[src/rtl/risc_v_mike_pkg.sv]
// Shared types and constants for the risc_v_mike data-memory path.
// The address range check lives here so every user agrees on it.
package risc_v_mike_pkg;

    localparam int DATA_32_W          = 32;
    localparam int REG_ADDR_W         = 32;
    localparam int DATA_MEM_DEPTH_DEF = 16;

    typedef logic [REG_ADDR_W-1:0] t_register_addr;

    typedef enum logic {
        ARB_IDLE,
        ARB_RESP
    } t_arb_state;

    typedef enum logic {
        ARB_PORT_C,
        ARB_PORT_D
    } t_arb_port;

    typedef struct packed {
        t_register_addr         addr;
        logic                   we;
        logic [DATA_32_W-1:0]   wdata;
    } t_mem_req;

    function automatic logic addr_in_range(input t_register_addr addr, input int depth);
        return addr < t_register_addr'(depth);
    endfunction

endpackage

[src/rtl/risc_v_mike_starve_counter.sv]
// Saturating wait counter for the low-priority port; limit_hit forces its grant.
module risc_v_mike_starve_counter #(
    parameter int LIMIT = 4,
    parameter int CNT_W = 3
) (
    input  logic clk,
    input  logic rst,
    input  logic clr,
    input  logic inc,
    output logic limit_hit
);

    localparam logic [CNT_W-1:0] LIMIT_V = CNT_W'(LIMIT);
    localparam logic [CNT_W-1:0] ONE_V   = CNT_W'(1);

    logic [CNT_W-1:0] cnt_d;
    logic [CNT_W-1:0] cnt_q;

    always_comb begin
        cnt_d = cnt_q;
        if (clr) begin
            cnt_d = '0;
        end else if (inc && (cnt_q < LIMIT_V)) begin
            cnt_d = cnt_q + ONE_V;
        end
    end

    always_ff @(posedge clk) begin
        if (!rst) begin
            cnt_q <= '0;
        end else begin
            cnt_q <= cnt_d;
        end
    end

    assign limit_hit = (cnt_q >= LIMIT_V);

endmodule

[src/rtl/risc_v_mike_data_mem_arbiter.sv]
// Two-port arbiter in front of the single-port data memory: core port C has
// priority, debug/DMA port D is force-granted after waiting STARVE_LIMIT cycles.
module risc_v_mike_data_mem_arbiter
    import risc_v_mike_pkg::*;
#(
    parameter int DATA_MEM_DEPTH = DATA_MEM_DEPTH_DEF,
    parameter int STARVE_LIMIT   = 4,
    parameter int CNT_W          = 3
) (
    input  logic                    clk,
    input  logic                    rst,

    input  logic                    c_req_valid,
    output logic                    c_req_ready,
    input  t_register_addr          c_req_addr,
    input  logic                    c_req_we,
    input  logic [DATA_32_W-1:0]    c_req_wdata,
    output logic                    c_rsp_valid,
    input  logic                    c_rsp_ready,
    output logic [DATA_32_W-1:0]    c_rsp_rdata,
    output logic                    c_rsp_err,

    input  logic                    d_req_valid,
    output logic                    d_req_ready,
    input  t_register_addr          d_req_addr,
    input  logic                    d_req_we,
    input  logic [DATA_32_W-1:0]    d_req_wdata,
    output logic                    d_rsp_valid,
    input  logic                    d_rsp_ready,
    output logic [DATA_32_W-1:0]    d_rsp_rdata,
    output logic                    d_rsp_err,

    output t_register_addr          data_mem_addr,
    output logic                    data_mem_write,
    output logic [DATA_32_W-1:0]    data_mem_wr_data,
    input  logic [DATA_32_W-1:0]    data_mem_rd_data
);

    t_arb_state             state_d, state_q;
    t_arb_port              owner_d, owner_q;
    logic                   err_d, err_q;
    logic [DATA_32_W-1:0]   rdata_d, rdata_q;

    t_arb_port              grant;
    logic                   grant_vld;
    t_mem_req               req;
    logic                   req_err;
    logic                   starve_hit;
    logic                   d_accept;
    logic                   owner_consumed;

    // Grant is only evaluated in IDLE; reset masks it so nothing is accepted or written.
    always_comb begin
        grant     = ARB_PORT_C;
        grant_vld = 1'b0;
        if (rst && (state_q == ARB_IDLE)) begin
            if (d_req_valid && starve_hit) begin
                grant     = ARB_PORT_D;
                grant_vld = 1'b1;
            end else if (c_req_valid) begin
                grant     = ARB_PORT_C;
                grant_vld = 1'b1;
            end else if (d_req_valid) begin
                grant     = ARB_PORT_D;
                grant_vld = 1'b1;
            end
        end
    end

    always_comb begin
        if (grant == ARB_PORT_D) begin
            req = '{addr: d_req_addr, we: d_req_we, wdata: d_req_wdata};
        end else begin
            req = '{addr: c_req_addr, we: c_req_we, wdata: c_req_wdata};
        end
        req_err = !addr_in_range(req.addr, DATA_MEM_DEPTH);
    end

    assign c_req_ready = grant_vld && (grant == ARB_PORT_C);
    assign d_req_ready = grant_vld && (grant == ARB_PORT_D);
    assign d_accept    = d_req_ready;

    assign data_mem_addr    = grant_vld ? req.addr  : '0;
    assign data_mem_wr_data = grant_vld ? req.wdata : '0;
    assign data_mem_write   = grant_vld && req.we && !req_err;

    assign owner_consumed = (owner_q == ARB_PORT_C) ? c_rsp_ready : d_rsp_ready;

    always_comb begin
        state_d = state_q;
        owner_d = owner_q;
        err_d   = err_q;
        rdata_d = rdata_q;
        case (state_q)
            ARB_IDLE: begin
                if (grant_vld) begin
                    state_d = ARB_RESP;
                    owner_d = grant;
                    err_d   = req_err;
                    rdata_d = (!req.we && !req_err) ? data_mem_rd_data : '0;
                end
            end
            ARB_RESP: begin
                if (owner_consumed) begin
                    state_d = ARB_IDLE;
                end
            end
            default: state_d = ARB_IDLE;
        endcase
    end

    always_ff @(posedge clk) begin
        if (!rst) begin
            state_q <= ARB_IDLE;
            owner_q <= ARB_PORT_C;
            err_q   <= 1'b0;
            rdata_q <= '0;
        end else begin
            state_q <= state_d;
            owner_q <= owner_d;
            err_q   <= err_d;
            rdata_q <= rdata_d;
        end
    end

    // Both ports see the one registered response; only the owner's valid qualifies it.
    assign c_rsp_valid = (state_q == ARB_RESP) && (owner_q == ARB_PORT_C);
    assign d_rsp_valid = (state_q == ARB_RESP) && (owner_q == ARB_PORT_D);
    assign c_rsp_rdata = rdata_q;
    assign d_rsp_rdata = rdata_q;
    assign c_rsp_err   = err_q;
    assign d_rsp_err   = err_q;

    risc_v_mike_starve_counter #(
        .LIMIT (STARVE_LIMIT),
        .CNT_W (CNT_W)
    ) u_starve (
        .clk       (clk),
        .rst       (rst),
        .clr       (d_accept),
        .inc       (d_req_valid && !d_accept),
        .limit_hit (starve_hit)
    );

endmodule

[config.mk]
export PLATFORM = asap7
export DESIGN_NAME = risc_v_mike_data_mem_arbiter
export DESIGN_NICKNAME = d
export VERILOG_FILES = /design/src/rtl/risc_v_mike_pkg.sv /design/src/rtl/risc_v_mike_starve_counter.sv /design/src/rtl/risc_v_mike_data_mem_arbiter.sv
export SDC_FILE = /design/constraint.sdc
export NUM_CORES = 1
export LEC_CHECK = 0
export BUFFER_PORTS_ARGS = -buffer_cell BUFx2_ASAP7_75t_R
export CAP_MARGIN = 10
export CELL_PAD_IN_SITES_DETAIL_PLACEMENT = 0
export CELL_PAD_IN_SITES_GLOBAL_PLACEMENT = 1
export CORE_UTILIZATION = 32
export CORNER = TC
export DETAILED_ROUTE_END_ITERATION = 16
export PLACE_DENSITY = 0.92
export SYNTH_ARGS = -nofsm -noshare
export SYNTH_HDL_FRONTEND = slang
export SYNTH_SLANG_ARGS = --single-unit
export TNS_END_PERCENT = 20
[constraint.sdc]
# times in ps, capacitances in fF
create_clock -name clk -period 850 [get_ports clk]
set_input_delay 42.5 -clock clk [delete_from_list [all_inputs] [get_ports clk]]
set_output_delay 42.5 -clock clk [all_outputs]
set_load 3 [all_outputs]
[asap7_excerpts/config.mk]
# From asap7/config.mk (excerpt)
# The design's config.mk overrides what is set with ?=.
export DONT_USE_CELLS          = *x1p*_ASAP7* *xp*_ASAP7*
export DONT_USE_CELLS          += SDF* ICG*
export IO_PLACER_H             ?= M4
export IO_PLACER_V             ?= M5
export PLACE_DENSITY ?= 0.60
export MIN_ROUTING_LAYER       ?= M2
export MIN_CLK_ROUTING_LAYER   ?= M4
export MAX_ROUTING_LAYER       ?= M7
[asap7_excerpts/tech.lef]
# From asap7/lef/asap7_tech_1x_201209.lef (excerpt)
LAYER M1
  TYPE ROUTING ;
  DIRECTION VERTICAL ;
  PITCH 0.036 ;
  WIDTH 0.018 ;
END M1
LAYER M2
  TYPE ROUTING ;
  DIRECTION HORIZONTAL ;
  WIDTH 0.018 ;
  PITCH 0.045 0.036 ;
END M2
LAYER M3
  TYPE ROUTING ;
  DIRECTION VERTICAL ;
  PITCH 0.036 ;
  WIDTH 0.018 ;
END M3
LAYER M4
  TYPE ROUTING ;
  DIRECTION HORIZONTAL ;
  PITCH 0.048 ;
  WIDTH 0.024 ;
END M4
LAYER M5
  TYPE ROUTING ;
  DIRECTION VERTICAL ;
  PITCH 0.048 ;
  WIDTH 0.024 ;
END M5
LAYER M6
  TYPE ROUTING ;
  DIRECTION HORIZONTAL ;
  PITCH 0.064 ;
  WIDTH 0.032 ;
END M6
LAYER M7
  TYPE ROUTING ;
  DIRECTION VERTICAL ;
  PITCH 0.064 ;
  WIDTH 0.032 ;
  TYPE ROUTING ;
  DIRECTION VERTICAL ;
END M7
# From asap7/lef/asap7sc7p5t_28_R_1x_220121a.lef (excerpt)
SITE asap7sc7p5t
  CLASS CORE ;
  SIZE 0.054 BY 0.270 ;
END asap7sc7p5t
[asap7_excerpts/setRC.tcl]
# From asap7/setRC.tcl (excerpt)
# kohm/um and fF/um, for estimates until the routed wires are extracted.
set_layer_rc -layer M2 -resistance 4.62311E-02 -capacitance 1.84542E-01
set_layer_rc -layer M3 -resistance 3.63251E-02 -capacitance 1.53955E-01
set_layer_rc -layer M4 -resistance 2.03083E-02 -capacitance 1.89434E-01
set_layer_rc -layer M5 -resistance 1.93005E-02 -capacitance 1.71593E-01
set_layer_rc -layer M6 -resistance 1.18619E-02 -capacitance 1.76146E-01
set_layer_rc -layer M7 -resistance 1.25311E-02 -capacitance 1.47030E-01
set_wire_rc -signal -resistance 3.23151E-02 -capacitance 1.73323E-01
set_wire_rc -clock -resistance 5.13971E-02 -capacitance 1.44549E-01
[asap7_excerpts/cells.lib]
/* Excerpt of the cell library that the flow read, with its values unchanged. Cells: for some kinds
   of gate, the type with the most total area after synthesis of run 1. Some cells of the worst
   setup path after synthesis of run 1 are included. Delay tables are given for some arcs of that
   path. Units and nominal conditions, the same in each file, are given once. Other cells,
   attributes and tables are omitted. */
/* asap7/lib/NLDM/asap7sc7p5t_AO_RVT_TT_nldm_211120.lib.gz */
library (asap7sc7p5t_AO_RVT_TT_nldm_211120) {
  delay_model : table_lookup;
  capacitive_load_unit (1,ff);
  leakage_power_unit : "1pW";
  time_unit : "1ps";
  voltage_unit : "1V";
  input_threshold_pct_fall : 50;
  input_threshold_pct_rise : 50;
  nom_temperature : 25;
  nom_voltage : 0.7;
  output_threshold_pct_fall : 50;
  output_threshold_pct_rise : 50;
  slew_lower_threshold_pct_fall : 10;
  slew_lower_threshold_pct_rise : 10;
  slew_upper_threshold_pct_fall : 90;
  slew_upper_threshold_pct_rise : 90;
  operating_conditions (PVT_0P7V_25C) {
    process : 1;
    temperature : 25;
    voltage : 0.7;
  }
  cell (AO31x2_ASAP7_75t_R) {
    area : 0.23328;
    leakage_power () {
      value : 216.797;
    }
    pin (Y) {
      direction : output;
      function : "(A1 * A2 * A3) + (B)";
      max_capacitance : 92.16;
    }
    pin (A1) {
      direction : input;
      capacitance : 1.10756;
      rise_capacitance : 1.09548;
      fall_capacitance : 1.10756;
    }
    pin (A2) {
      direction : input;
      capacitance : 1.03094;
      rise_capacitance : 1.03094;
      fall_capacitance : 1.02899;
    }
    pin (A3) {
      direction : input;
      capacitance : 1.02065;
      rise_capacitance : 1.02065;
      fall_capacitance : 1.01781;
    }
    pin (B) {
      direction : input;
      capacitance : 0.911775;
      rise_capacitance : 0.911775;
      fall_capacitance : 0.910546;
    }
  }
}
/* asap7/lib/NLDM/asap7sc7p5t_INVBUF_RVT_TT_nldm_220122.lib.gz */
library (asap7sc7p5t_INVBUF_RVT_TT_nldm_211120) {
  cell (BUFx2_ASAP7_75t_R) {
    area : 0.0729;
    leakage_power () {
      value : 136.426;
    }
    pin (Y) {
      direction : output;
      function : "A";
      max_capacitance : 92.16;
    }
    pin (A) {
      direction : input;
      capacitance : 0.534279;
      rise_capacitance : 0.534279;
      fall_capacitance : 0.53423;
    }
  }
  cell (INVx1_ASAP7_75t_R) {
    area : 0.04374;
    leakage_power () {
      value : 51.1588;
    }
    pin (Y) {
      direction : output;
      function : "!A";
      max_capacitance : 46.08;
    }
    pin (A) {
      direction : input;
      capacitance : 0.619928;
      rise_capacitance : 0.619928;
      fall_capacitance : 0.619647;
    }
  }
}
/* asap7/lib/NLDM/asap7sc7p5t_SEQ_RVT_TT_nldm_220123.lib */
library (asap7sc7p5t_SEQ_RVT_TT_nldm_220123) {
  lu_table_template (delay_template_7x7) {
    variable_1 : input_net_transition;
    variable_2 : total_output_net_capacitance;
  }
  cell (DFFHQNx1_ASAP7_75t_R) {
    area : 0.2916;
    leakage_power () {
      value : 229.737;
    }
    pin (QN) {
      direction : output;
      function : "IQN";
      max_capacitance : 46.08;
      timing () {
        related_pin : "CLK";
        timing_sense : non_unate;
        timing_type : rising_edge;
        cell_fall (delay_template_7x7) {
          index_1 ("5, 10, 20, 40, 80, 160, 320");
          index_2 ("0.72, 1.44, 2.88, 5.76, 11.52, 23.04, 46.08");
          values ( \
            "45.3965, 50.6291, 58.9449, 71.3712, 92.0028, 130.155, 205.035", \
            "47.1353, 52.3665, 60.6831, 73.1098, 93.7363, 131.906, 206.78", \
            "50.4067, 55.6394, 63.9543, 76.3841, 97.0178, 135.181, 210.049", \
            "56.0443, 61.2689, 69.5821, 82.014, 102.663, 140.816, 215.688", \
            "63.7522, 69.0054, 77.3232, 89.7627, 110.403, 148.556, 223.446", \
            "74.2208, 79.4393, 87.7537, 100.194, 120.85, 159.017, 233.905", \
            "88.24, 93.4425, 101.744, 114.199, 134.848, 173.039, 247.907" \
          );
        }
      }
    }
    pin (CLK) {
      direction : input;
      capacitance : 0.474736;
      rise_capacitance : 0.474467;
      fall_capacitance : 0.474736;
    }
    pin (D) {
      direction : input;
      capacitance : 0.558822;
      rise_capacitance : 0.558822;
      fall_capacitance : 0.555706;
    }
    ff (IQN,IQNN) {
      clocked_on : "CLK";
      next_state : "!D";
    }
  }
}
/* asap7/lib/NLDM/asap7sc7p5t_SIMPLE_RVT_TT_nldm_211120.lib.gz */
library (asap7sc7p5t_SIMPLE_RVT_TT_nldm_211120) {
  lu_table_template (delay_template_7x7_x1) {
    variable_1 : input_net_transition;
    variable_2 : total_output_net_capacitance;
  }
  cell (AND2x2_ASAP7_75t_R) {
    area : 0.08748;
    leakage_power () {
      value : 149.786;
    }
    pin (Y) {
      direction : output;
      function : "(A * B)";
      max_capacitance : 92.16;
    }
    pin (A) {
      direction : input;
      capacitance : 0.483326;
      rise_capacitance : 0.483326;
      fall_capacitance : 0.470103;
    }
    pin (B) {
      direction : input;
      capacitance : 0.526322;
      rise_capacitance : 0.526025;
      fall_capacitance : 0.526322;
    }
  }
  cell (OR3x2_ASAP7_75t_R) {
    area : 0.10206;
    pin (Y) {
      direction : output;
      function : "(A) + (B) + (C)";
      max_capacitance : 92.16;
      timing () {
        related_pin : "C";
        timing_sense : positive_unate;
        timing_type : combinational;
        cell_fall (delay_template_7x7_x1) {
          index_1 ("5, 10, 20, 40, 80, 160, 320");
          index_2 ("1.44, 2.88, 5.76, 11.52, 23.04, 46.08, 92.16");
          values ( \
            "35.0402, 39.1877, 45.799, 56.8547, 76.6244, 114.465, 189.48", \
            "36.1763, 40.3225, 46.9183, 57.9874, 77.7488, 115.599, 190.615", \
            "38.1917, 42.3487, 48.9779, 60.0371, 79.8043, 117.647, 192.675", \
            "42.0813, 46.2295, 52.843, 63.8436, 83.6166, 121.312, 196.322", \
            "48.1552, 52.4161, 59.243, 70.4861, 90.3417, 128.208, 203.253", \
            "57.3211, 61.8759, 69.0057, 80.5717, 100.905, 138.785, 213.782", \
            "71.7453, 76.6106, 84.2146, 96.2526, 116.785, 155.01, 230.372" \
          );
        }
      }
    }
    pin (A) {
      direction : input;
      capacitance : 0.59146;
      rise_capacitance : 0.59146;
      fall_capacitance : 0.590717;
    }
    pin (B) {
      direction : input;
      capacitance : 0.551112;
      rise_capacitance : 0.539741;
      fall_capacitance : 0.551112;
    }
    pin (C) {
      direction : input;
      capacitance : 0.58047;
      rise_capacitance : 0.568895;
      fall_capacitance : 0.58047;
    }
  }
}
Word level (Yosys, flattened, before mapping)
Cells that the tools add are included.

cells by class
  add/subtract/negate cells = 1
  magnitude comparators = 3
  mux-type cells = 15
  bitwise gates (word level) = 4
  reduce and logical (&&, ||, !) cells = 16

operator list
  kind                                                                           number
  32-bit 2-to-1 mux                                                              3
  65-bit 2-to-1 mux                                                              1
  32-bit by 5-bit less-than comparator with 1-bit output, second input constant  1
  1-bit logical AND                                                              11
  1-bit 2-to-1 mux                                                               10
  1-bit inverter                                                                 4
  3-bit by 1-bit adder with 3-bit output, second input constant                  1
  3-bit >= comparator, second input constant                                     1
  1-bit logical NOT                                                              3
  3-bit less-than comparator, second input constant                              1
  1-bit case mux with 2 select lines                                             1
  2-bit AND reduction                                                            1
  2-bit OR reduction                                                             1

storage, ports and cells
  flip-flop bits (word level) = 38
  input bits = 168
  output and inout bits = 135
  word-level logic and storage cells = 44

Depth between registers and ports, before layout
Gate-level depths: netlist of run 1.

  depth after elaboration = 8
  depth in mapped cells = 9
  depth with buffers taken out = 6

By module
A second synthesis of run 1 with hierarchy kept.

second synthesis, totals
  cells, all modules = 389
  area, all modules = 42.705 um^2

modules (own cells, without submodules)
  module                        times used  cells an instance  area each (um^2)  sequential area each (um^2)
  risc_v_mike_data_mem_arbiter  1           374                40.722            10.206
  risc_v_mike_starve_counter    1           15                 1.983             0.875

Worst setup path after synthesis of run 1
OpenSTA, ideal clock, no wires.

  kind = register -> output
  from = register u_starve.cnt_q[2]
  to = output data_mem_write
  arrival time = 284.9 ps
  required time = 807.5 ps
  slack = 522.6 ps
  stages on the path, launching flop included = 6
  path buffers = 0
  cells stage by stage = DFFHQNx1 AND2x4 OR3x2 OR5x1 AOI211x1 AND3x1

on the way
  longest elaborated chain between the ends = 7
  elaborated cells on any way between the ends = 10
  classes of those cells = order compare (2); mux (5); reduce/logical (3)

ends and longest elaborated chain
  item                                                                                                RTL line                                                   text
  from (decl)                                                                                         risc_v_mike_starve_counter.sv:17                           logic [CNT_W-1:0] cnt_q;
  from (signal assigned)                                                                              risc_v_mike_starve_counter.sv:32                           cnt_q <= cnt_d;
  3-bit >= comparator (*)                                                                             risc_v_mike_starve_counter.sv:36                           assign limit_hit = (cnt_q >= LIMIT_V);
  1-bit logical AND (*)                                                                               risc_v_mike_data_mem_arbiter.sv:57                         if (d_req_valid && starve_hit) begin
  1-bit 2-to-1 mux                                                                                    risc_v_mike_data_mem_arbiter.sv:57
  1-bit 2-to-1 mux                                                                                    risc_v_mike_data_mem_arbiter.sv:56                         if (rst && (state_q == ARB_IDLE)) begin
  65-bit 2-to-1 mux                                                                                   risc_v_mike_data_mem_arbiter.sv:71                         if (grant == ARB_PORT_D) begin
  32-bit by 5-bit less-than comparator with 1-bit output / 1-bit logical AND (equally long branches)  risc_v_mike_pkg.sv:28, risc_v_mike_data_mem_arbiter.sv:85
  1-bit logical AND (*)                                                                               risc_v_mike_data_mem_arbiter.sv:85                         assign data_mem_write = grant_vld && req.we && !req_err;
  to (decl)                                                                                           risc_v_mike_data_mem_arbiter.sv:34                         output logic data_mem_write,

Every way passes the cells marked *; elsewhere a longest branch is shown, timed or not.

Final worst setup path of run 1
Same ends and word-level chain as after synthesis.

The excerpt's cells in the synthesized netlist of run 1
instances and area
  cell                           number  total area (um^2)
  DFFHQNx1                       38      11.081
  AND2x2                         100     8.748
  AO31x2                         32      7.465
  BUFx2                          67      4.884
  INVx1                          38      1.662
  OR3x2                          1       0.102
  types not in the excerpt (21)  185     18.604
  all cells                      461     52.546

Slew, load and delay along the worst setup path after synthesis of run 1
OpenSTA, ideal clock, no wires.

start of the path
  kind = register -> output
  clock arrival at the launching flip-flop = 0.0 ps

arc by arc
  cell      arc        edges         slew at the input (ps)  output load (fF)  cell delay (ps)
  DFFHQNx1  CLK to QN  rise to fall  0.0                     4.25              63.1
  AND2x4    A to Y     fall to fall  43.6                    2.26              31.6
  OR3x2     C to Y     fall to fall  9.8                     2.86              40.2
  OR5x1     C to Y     fall to fall  19.5                    0.82              46.7
  AOI211x1  A1 to Y    fall to rise  17.0                    7.25              54.0
  AND3x1    B to Y     rise to rise  100.9                   3.00              49.3

at the end point
  arrival time = 284.9 ps
  required time = 807.5 ps
  slack = 522.6 ps

==> results.sh, run 1 <==
export IMPL_synthCells=461
export IMPL_max_cap_violations=0
export IMPL_p_per_area_nw_per_um2=1940
export IMPL_finalWirelength_um=1590
export IMPL_setup_worst_path_end_class="output port"
export IMPL_switching_power_w=0.0000440
export IMPL_ios=303
export IMPL_h_tree_depth=2
export IMPL_cts_setup_buffers=0
export IMPL_finClkSkew_ps=2.73
export IMPL_initial_utilization=0.325
export IMPL_cp_start_kind="flop"
export IMPL_hold_viol=0
export IMPL_syn_cell_area_um2=52.5
export IMPL_place_gp_congestion=0.574
export IMPL_clkTransAtPathRegs_ps=22
export IMPL_hold_path_class="input port to flop"
export IMPL_grt_max_degree=72
export IMPL_clk_insertion_delay_late_ps=55
export IMPL_area_growth_pct=37.4
export IMPL_wl_m4_um=269
export IMPL_critPathMostFrequentCell="NAND2x1"
export IMPL_rows=47
export IMPL_m3_length_um=608
export IMPL_preCtsSetupSlack_ps=207
export IMPL_yosysSeqAreaShare=0.211
export IMPL_cts_tree="done"
export IMPL_dr_pass1_iters=2
export IMPL_final_nets=865
export IMPL_drive_gt1_frac=0.653
export IMPL_setup_slack_ps=131
export IMPL_core_area_um2=162
export IMPL_yosys_warnings=1
export IMPL_track_usage=0.0825
export IMPL_vias=5053
export IMPL_p_sw_frac=0.314
export IMPL_numCtsBuffers=5
export IMPL_die_x_um=14.8
export IMPL_drtAntennaViolNets=0
export IMPL_drt_iter0_drc=105
export IMPL_cts_hold_fix_buffers=0
export IMPL_internal_power_w=0.0000959
export IMPL_fmax_mhz=1390
export IMPL_grt_util_m3=0.141
export IMPL_ctsResizeCount=0
export IMPL_setup_viol=0
export IMPL_power_frac_comb=0.399
export IMPL_cp_num_buf_inv=2
export IMPL_crit_chain="AND2x4, OR3x2, INVx2, NAND2x1, NAND2x1, AND3x1, BUFx2"
export IMPL_rsz0062_at_grt="no"
export IMPL_ir_drop_mv=0.588
export IMPL_path_max_fanout=70
export IMPL_criticalPathCategory="flop to output port"
export IMPL_final_cell_mix="BUFx2 (302), AND2x2 (100), AO21x1 (49), INVx1 (38), DFFHQNx1 (38)"
export IMPL_synth_nets=629
export IMPL_crit_required_ps=808
export IMPL_io_buffers=302
export IMPL_fin_crit_ps=719
export IMPL_drc=0
export IMPL_seqPwrFrac=0.386
export IMPL_cts_sinks=38
export IMPL_grt_ovfl_total=0
export IMPL_grtUsagem4=0.0592
export IMPL_status="complete, no violations"
export IMPL_tightest_slew_ps=257
export IMPL_wirelength_m2_um=518
export IMPL_grt_pass1_vias=4987
export IMPL_grt_pass1_wl_um=2340
export IMPL_yosysUniqueCellTypes=27
export IMPL_yosys_register_bits=38
export IMPL_crit_family="simple AND/OR/NAND/NOR gates"
export IMPL_use_m2=0.162
export IMPL_hpwlAfterDp_um=1270
export IMPL_tns_ps=0
export IMPL_die_h_um=14.8
export IMPL_worst_endpoint_arrival_ps=676
export IMPL_p_clk_frac=0.215
export IMPL_p_leak_nw=69.6
export IMPL_dieArea_um2=219
export IMPL_slew_headroom=0.197
export IMPL_num_antenna_cells=0
export IMPL_critPathMaxStageDelay_ps=146
export IMPL_drv_slew=0
export IMPL_cts_root_buf="BUFx4"
export IMPL_hold_ws_ps=22.3
export IMPL_viasPerCell=6.39
export IMPL_top_usage_layer="M2"
export IMPL_post_drt_wl_per_cell_um=2.01
export IMPL_finalCritPeriodShare=0.846
export IMPL_layout_commonest_cell="BUFx2"
export IMPL_avgSynthCellArea_um2=0.114
export IMPL_cpMaxStageDelayCell="INVx2"
export IMPL_clockBufferDepth=2
worst min-delay path, delay by kind of cell:
kind / cells / cell delay [ps]
compound gates: 1 / 20
buf+inv: 1 / 15
simple gates: 1 / 16
final timing paths:
kind / start / to / slack [ps] / cells past startpoint
min reg2reg: owner_q / owner_q / 58 / 1
max reg2reg: u_starve.cnt_q[2] / c_rsp_rdata[26] / 218 / 6
max: u_starve.cnt_q[2] / data_mem_write / 131 / 7
min: data_mem_rd_data[7] / c_rsp_rdata[7] / 22 / 3
synth_stat cells:
master | instances | share of area
AND2x2 | 100 | 0.17
AND2x4 | 1 | 0.0028
AND3x1 | 37 | 0.062
AND4x1 | 32 | 0.062
AO21x1 | 49 | 0.082
AO22x1 | 16 | 0.040
AO31x2 | 32 | 0.14
AOI211x1 | 1 | 0.0033
AOI21x1 | 4 | 0.0089
BUFx2 | 67 | 0.093
BUFx4f | 3 | 0.0067
BUFx5 | 1 | 0.0022
BUFx6f | 5 | 0.014
DFFHQNx1 | 38 | 0.21
INVx1 | 38 | 0.032
INVx2 | 1 | 0.0011
NAND2x1 | 5 | 0.0083
NAND2x2 | 1 | 0.0028
NOR2x1 | 1 | 0.0017
OA211x2 | 1 | 0.0022
OA21x2 | 5 | 0.0097
OAI21x1 | 2 | 0.0044
OR3x1 | 1 | 0.0017
OR3x2 | 1 | 0.0019
OR4x1 | 14 | 0.027
OR5x1 | 4 | 0.0089
XNOR2x2 | 1 | 0.0031
kinds of logic (layout without fill, tap and decap cells):
| group | after synthesis | in the layout | share of synthesized area |
|---|---|---|---|
| simple gates | 197 | 197 | 0.345 |
| buf+inv | 115 | 351 | 0.148 |
| compound gates | 110 | 110 | 0.292 |
| flops | 38 | 38 | 0.211 |
| xor+xnor | 1 | 1 | 0.00305 |
power by group through the flow:
stage,logic (W),registers (W),clock network (W)
4_1_cts,0.0000560,0.0000540,0.0000308
3_5_place_dp,0.0000558,0.0000562,0
2_1_floorplan,0.0000340,0.0000562,0
6_report,0.0000559,0.0000540,0.0000301
5_1_grt,0.0000584,0.0000540,0.0000324
3_3_place_gp,0.0000559,0.0000562,0
area by class of cell:
class	count	area, um2
multi-input combinational	308	33.7
clock inverter	1	0.0729
sequential	38	11.1
tap	94	2.74
fill	881	89.5
timing repair buffer	305	22.3
inverter	39	1.72
clock buffer	6	0.627
metal layers:
layer,part of all wire,vias up
M3,0.38,456
M1,-,2041
M6,0,0
M4,0.17,186
M7,0,-
M5,0.12,0
M2,0.33,2370
registers in the layout, summed over array words and instances, names as in the netlist:
| name | cells |
|---|---|
| state_q | 1 |
| owner_q | 1 |
| c_rsp_err | 1 |
| u_starve.cnt_q | 3 |
| c_rsp_rdata | 32 |
through the flow:
step	cell area, um2	power [W]	utilization	instances
4_1_cts	72.2	0.000141	0.446	791
2_1_floorplan	52.5	0.0000902	-	461
3_5_place_dp	71.5	0.000112	0.442	784
5_1_grt	72.2	0.000145	0.446	791
3_3_place_gp	71.5	0.000112	0.442	784
6_report	72.2	0.000140	0.446	791
Power figures use the tool's default switching activity.
==> inputs of run 2 (changes only) <==
--- a/config.mk
+++ b/config.mk
@@ -9,10 +9,10 @@
 export CAP_MARGIN = 10
 export CELL_PAD_IN_SITES_DETAIL_PLACEMENT = 0
 export CELL_PAD_IN_SITES_GLOBAL_PLACEMENT = 1
-export CORE_UTILIZATION = 32
+export CORE_UTILIZATION = 27
 export CORNER = TC
 export DETAILED_ROUTE_END_ITERATION = 16
-export PLACE_DENSITY = 0.92
+export PLACE_DENSITY = 0.84
 export SYNTH_ARGS = -nofsm -noshare
 export SYNTH_HDL_FRONTEND = slang
 export SYNTH_SLANG_ARGS = --single-unit
==> constraint.sdc (replaced) <==
# times in ps, capacitances in fF
create_clock -name clk -period 630 [get_ports clk]
set_input_delay 31.5 -clock clk [delete_from_list [all_inputs] [get_ports clk]]
set_output_delay 31.5 -clock clk [all_outputs]
set_load 3 [all_outputs]
==> run 2 against run 1 <==
- clock-buffer cell count increased by 2
- final area increased by 1.8%
- register-to-register slack got worse by 56 ps
- core utilization decreased by 6.2 points
- sequential cell count unchanged
- sequential power increased by 35%
- critical endpoint unchanged
- largest cell class unchanged
- highest routed layer unchanged
==> results.sh, run 2 (synthesized netlist as in run 1, its figures left out) <==
export IMPL_crit_required_ps=599
export IMPL_largest_reg_flops=32
export IMPL_dp_cells=797
export IMPL_area_growth_pct=39.8
export IMPL_setup_worst_path_end_class="output port"
export IMPL_hold_path_class="input port to flop"
export IMPL_final_cell_mix="BUFx2 (302), AND2x2 (100), AO21x1 (49), INVx1 (38), DFFHQNx1 (38)"
export IMPL_fmax_mhz=1920
export IMPL_p_per_area_nw_per_um2=2900
export IMPL_io_buffers=302
export IMPL_grt_pass1_vias=4988
export IMPL_ios=303
export IMPL_die_h_um=16.0
export IMPL_drtAntennaViolNets=0
export IMPL_fin_crit_ps=521
export IMPL_clockBufferDepth=2
export IMPL_cts_tree="done"
export IMPL_max_cap_violations=0
export IMPL_rsz0062_at_grt="no"
export IMPL_grt_ovfl_total=0
export IMPL_dr_pass1_iters=4
export IMPL_ir_drop_mv=1.54
export IMPL_num_antenna_cells=0
export IMPL_drive_gt1_frac=0.656
export IMPL_core_area_um2=191
export IMPL_rows=51
export IMPL_finalCritPeriodShare=0.827
export IMPL_track_usage=0.0745
export IMPL_final_cell_count_no_fill=805
export IMPL_drv_slew=0
export IMPL_hold_viol=0
export IMPL_initial_utilization=0.275
export IMPL_status="complete, no violations"
export IMPL_die_x_um=16.0
export IMPL_clk_insertion_delay_late_ps=55
export IMPL_cts_sinks=38
export IMPL_clkTransAtPathRegs_ps=25
export IMPL_numCtsBuffers=5
export IMPL_tns_ps=0
export IMPL_cts_setup_buffers=0
export IMPL_cts_root_buf="BUFx4"
export IMPL_post_drt_wl_per_cell_um=2.07
export IMPL_place_gp_congestion=0.577
export IMPL_tightest_slew_ps=204
export IMPL_hpwlAfterDp_um=1350
export IMPL_drc=0
export IMPL_vias=5107
export IMPL_worst_endpoint_arrival_ps=490
export IMPL_power_total_w=0.000213
export IMPL_grt_max_degree=72
export IMPL_layout_commonest_cell="BUFx2"
export IMPL_cts_hold_fix_buffers=0
export IMPL_h_tree_depth=2
export IMPL_final_nets=870
export IMPL_finalWirelength_um=1670
export IMPL_drt_iter0_drc=193
export IMPL_cp_start_kind="flop"
export IMPL_finClkSkew_ps=2.93
export IMPL_p_leak_nw=71.5
export IMPL_ctsResizeCount=0
export IMPL_dieArea_um2=254
export IMPL_slew_headroom=0.363
export IMPL_viasPerCell=6.34
export IMPL_path_max_fanout=58
export IMPL_criticalPathCategory="flop to output port"
export IMPL_setup_viol=0
export IMPL_grt_pass1_wl_um=2420
-- run 2: changes by cell type in the layout (fill, tap and decap cells not counted) --
cell,delta
BUFx3,+4
BUFx10,+1
BUFx24,+1
BUFx6f,+1
INVx3,-1
-- run 2: report_power, final --
group	internal, W	switching, W	leakage (nW)	total (W)
Clock	0.0000396	0.0000247	1.76	0.0000643
Combinational	0.0000395	0.0000362	61.4	0.0000758
Sequential	0.0000720	0.000000787	8.34	0.0000728
Total	0.000151	0.0000617	71.5	0.000213
-- run 2: metal layers --
metal	up-vias	routed length (um)	GRT usage	share of wire
M7	-	0	0	0
M6	0	0	0	0
M1	2052	-	-	-
M3	438	645	0.125	0.39
M4	187	262	0.0527	0.16
M2	2430	546	0.149	0.33
M5	0	212	0.0444	0.13
-- run 2: final cells by class --
cell class                 instances  area, um2
clock buffer                       8       1.27
tap                              102       2.97
multi-input combinational        308       33.7
timing repair buffer             310       22.8
sequential                        38       11.1
inverter                          39       1.72
fill                             987        118
-- run 2: worst paths after layout --
check | slack [ps] | endpoint | cells after the start | from
worst max register to register | 162 | c_rsp_rdata[19] | 8 | u_starve.cnt_q[2]
worst min-delay path | 9 | c_rsp_rdata[8] | 3 | data_mem_rd_data[8]
worst max-delay path | 109 | data_mem_write | 9 | u_starve.cnt_q[2]
worst min register to register | 58 | owner_q | 1 | owner_q
-- run 2: critical path, stage by stage, from the launching register on --
cell	delay, ps
DFFHQNx1	72
AND2x4	33
OR3x2	67
INVx2	42
BUFx3	69
NAND2x1	17
BUFx3	46
NAND2x1	25
AND3x1	30
BUFx2	27
-- run 2: metrics by stage --
step | worst slack, ps | cell area (um2) | util | hold slack (ps)
floorplan | 308 | 52.5 | - | 54.9
global placement | 166 | 72.2 | 0.378 | 57.5
detailed placement | 163 | 72.2 | 0.378 | 58.8
CTS | 98.8 | 73.5 | 0.385 | 8.96
global route | 76.6 | 73.5 | 0.385 | 7.06
finish | 109 | 73.5 | 0.385 | 9.16
==> inputs of run 3 (changes only) <==
==> constraint.sdc (replaced) <==
# times in ps, capacitances in fF
create_clock -name clk -period 470 [get_ports clk]
set_input_delay 23.5 -clock clk [delete_from_list [all_inputs] [get_ports clk]]
set_output_delay 23.5 -clock clk [all_outputs]
set_load 3 [all_outputs]
==> run 3 against run 2 <==
- critical path depth shrank 2
- clock power shrank 9.8%
- global-route usage shrank 0.12 points
- worst hold slack lost 7.4 ps
- sequential power grew 34%
- via count grew 2.0%
- sequential cell count is the same
- largest power group unchanged
- highest routed layer unchanged
==> results.sh, run 3 (synthesized netlist as in run 1, its figures left out) <==
export IMPL_dieArea_um2=254
export IMPL_clk_insertion_delay_late_ps=56
export IMPL_io_buffers=302
export IMPL_place_gp_congestion=0.567
export IMPL_hpwlAfterDp_um=1350
export IMPL_min_from="data_mem_rd_data[8]"
export IMPL_crit_chain="AND2x4, OR3x2, BUFx6f, OR5x1, AOI211x1, AND3x1, BUFx2"
export IMPL_p_leak_nw=72.6
export IMPL_drc=0
export IMPL_drt_iter0_drc=171
export IMPL_worstSetupStartpoint="u_starve.cnt_q[2]"
export IMPL_max_cap_violations=0
export IMPL_r2r_start="u_starve.cnt_q[2]"
export IMPL_ios=303
export IMPL_ctsResizeCount=0
export IMPL_place_area_um2=72.7
export IMPL_initial_utilization=0.275
export IMPL_grt_pass1_vias=5007
export IMPL_setup_viol=0
export IMPL_path_max_fanout=56
export IMPL_fmax_mhz=2260
export IMPL_cpMaxStageDelayCell="DFFHQNx1"
export IMPL_h_tree_depth=2
export IMPL_cts_tree="done"
export IMPL_finalWirelength_um=1660
export IMPL_ir_drop_mv=1.39
export IMPL_dr_pass1_iters=4
export IMPL_drv_slew=0
export IMPL_core_area_um2=191
export IMPL_num_antenna_cells=0
export IMPL_preCtsSetupSlack_ps=88.7
export IMPL_fillers=975
export IMPL_cts_sinks=38
export IMPL_finClkSkew_ps=3.27
export IMPL_cts_root_buf="BUFx4"
export IMPL_die_h_um=16.0
export IMPL_critPathMaxStageDelay_ps=73
export IMPL_drtAntennaViolNets=0
export IMPL_area_growth_pct=41.8
export IMPL_grt_pass1_wl_um=2410
export IMPL_die_x_um=16.0
export IMPL_drive_gt1_frac=0.665
export IMPL_final_cell_mix="BUFx2 (316), AND2x2 (100), AO21x1 (49), INVx1 (38), DFFHQNx1 (38)"
export IMPL_cp_num_buf_inv=2
export IMPL_hold_ws_ps=1.73
export IMPL_status="complete, no violations"
export IMPL_largest_reg_flops=32
export IMPL_track_usage=0.0733
export IMPL_slew_headroom=0.344
export IMPL_clkTransAtPathRegs_ps=25
export IMPL_post_drt_wl_per_cell_um=2.02
export IMPL_numCtsBuffers=5
export IMPL_hold_path_class="input port to flop"
export IMPL_final_nets=889
export IMPL_worst_endpoint_arrival_ps=419
export IMPL_seqCellArea_um2=11.1
export IMPL_setup_slack_ps=27.1
export IMPL_criticalPathCategory="flop to output port"
export IMPL_grt_max_degree=71
export IMPL_rsz0062_at_grt="no"
export IMPL_cp_start_kind="flop"
export IMPL_p_per_area_nw_per_um2=3480
export IMPL_utilization=0.390
export IMPL_grt_ovfl_total=0
export IMPL_vias=5210
export IMPL_cts_setup_buffers=0
export IMPL_final_cell_area_um2=74.5
export IMPL_rows=51
export IMPL_viasPerCell=6.32
export IMPL_finalCritPeriodShare=0.942
export IMPL_crit_family="simple AND/OR/NAND/NOR gates"
export IMPL_setup_worst_path_end_class="output port"
export IMPL_multi_input_area_um2=33.7
export IMPL_tightest_slew_ps=210
export IMPL_hold_viol=0
export IMPL_fin_crit_ps=443
export IMPL_crit_required_ps=447
export IMPL_tns_ps=0
export IMPL_layout_commonest_cell="BUFx2"
export IMPL_clockBufferDepth=2
-- run 3: cell count changes in the layout (fill, tap and decap cells not counted) --
cell,before,now
BUFx2,302,316
BUFx10,1,0
BUFx6f,1,2
BUFx24,1,0
BUFx4f,1,0
INVx5,0,1
INVx3,0,2
BUFx3,7,11
-- run 3: stage by stage --
step                      power (W)  instances
final                      0.000259        824
after global routing       0.000268        824
after CTS                  0.000259        810
after detailed placement   0.000204        802
after global placement     0.000204        802
after floorplan            0.000163        461
-- run 3: final timing paths --
path	slack [ps]	cells after the start	end
min reg2reg	59	1	owner_q
max reg2reg	76	7	c_rsp_rdata[25]
max	27	7	data_mem_write
min	2	3	c_rsp_rdata[8]
-- run 3: worst register-to-register path, stage by stage (launching register included) --
cell,delay [ps]
DFFHQNx1,73
AND2x4,34
OR3x2,40
BUFx6f,32
OR5x1,84
AOI211x1,37
BUFx3,52
AO31x2,32
-- run 3: where the power goes --
part	switching (W)	internal (W)	leakage (nW)	total, W
combinational	0.0000491	0.0000547	63.4	0.000104
clock	0.0000355	0.0000224	0.878	0.0000580
sequential	0.00000107	0.0000964	8.34	0.0000975
total	0.0000857	0.000174	72.6	0.000259
-- run 3: layout make-up --
type / count / share of cell area
multi-input combinational: 308 / 0.452
sequential: 38 / 0.149
clock buffer: 5 / 0.00685
tap: 102 / 0.0399
inverter: 39 / 0.0231
clock inverter: 3 / 0.00333
timing repair buffer: 329 / 0.326
-- run 3: timing repair --
action | 4_1_cts | 5_1_grt
setup endpoints to repair | 0 | 0
endpoints found under the hold margin | 0 | 14
hold buffers | 0 | 14
-- run 3: routing by layer --
| metal | up-vias | global-route usage | share of wire | wire (um) |
|---|---|---|---|---|
| M7 | - | 0 | 0 | 0 |
| M6 | 0 | 0 | 0 | 0 |
| M5 | 0 | 0.0390 | 0.11 | 186 |
| M4 | 186 | 0.0505 | 0.15 | 254 |
| M3 | 419 | 0.123 | 0.39 | 649 |
| M2 | 2515 | 0.152 | 0.34 | 571 |
| M1 | 2090 | - | - | - |
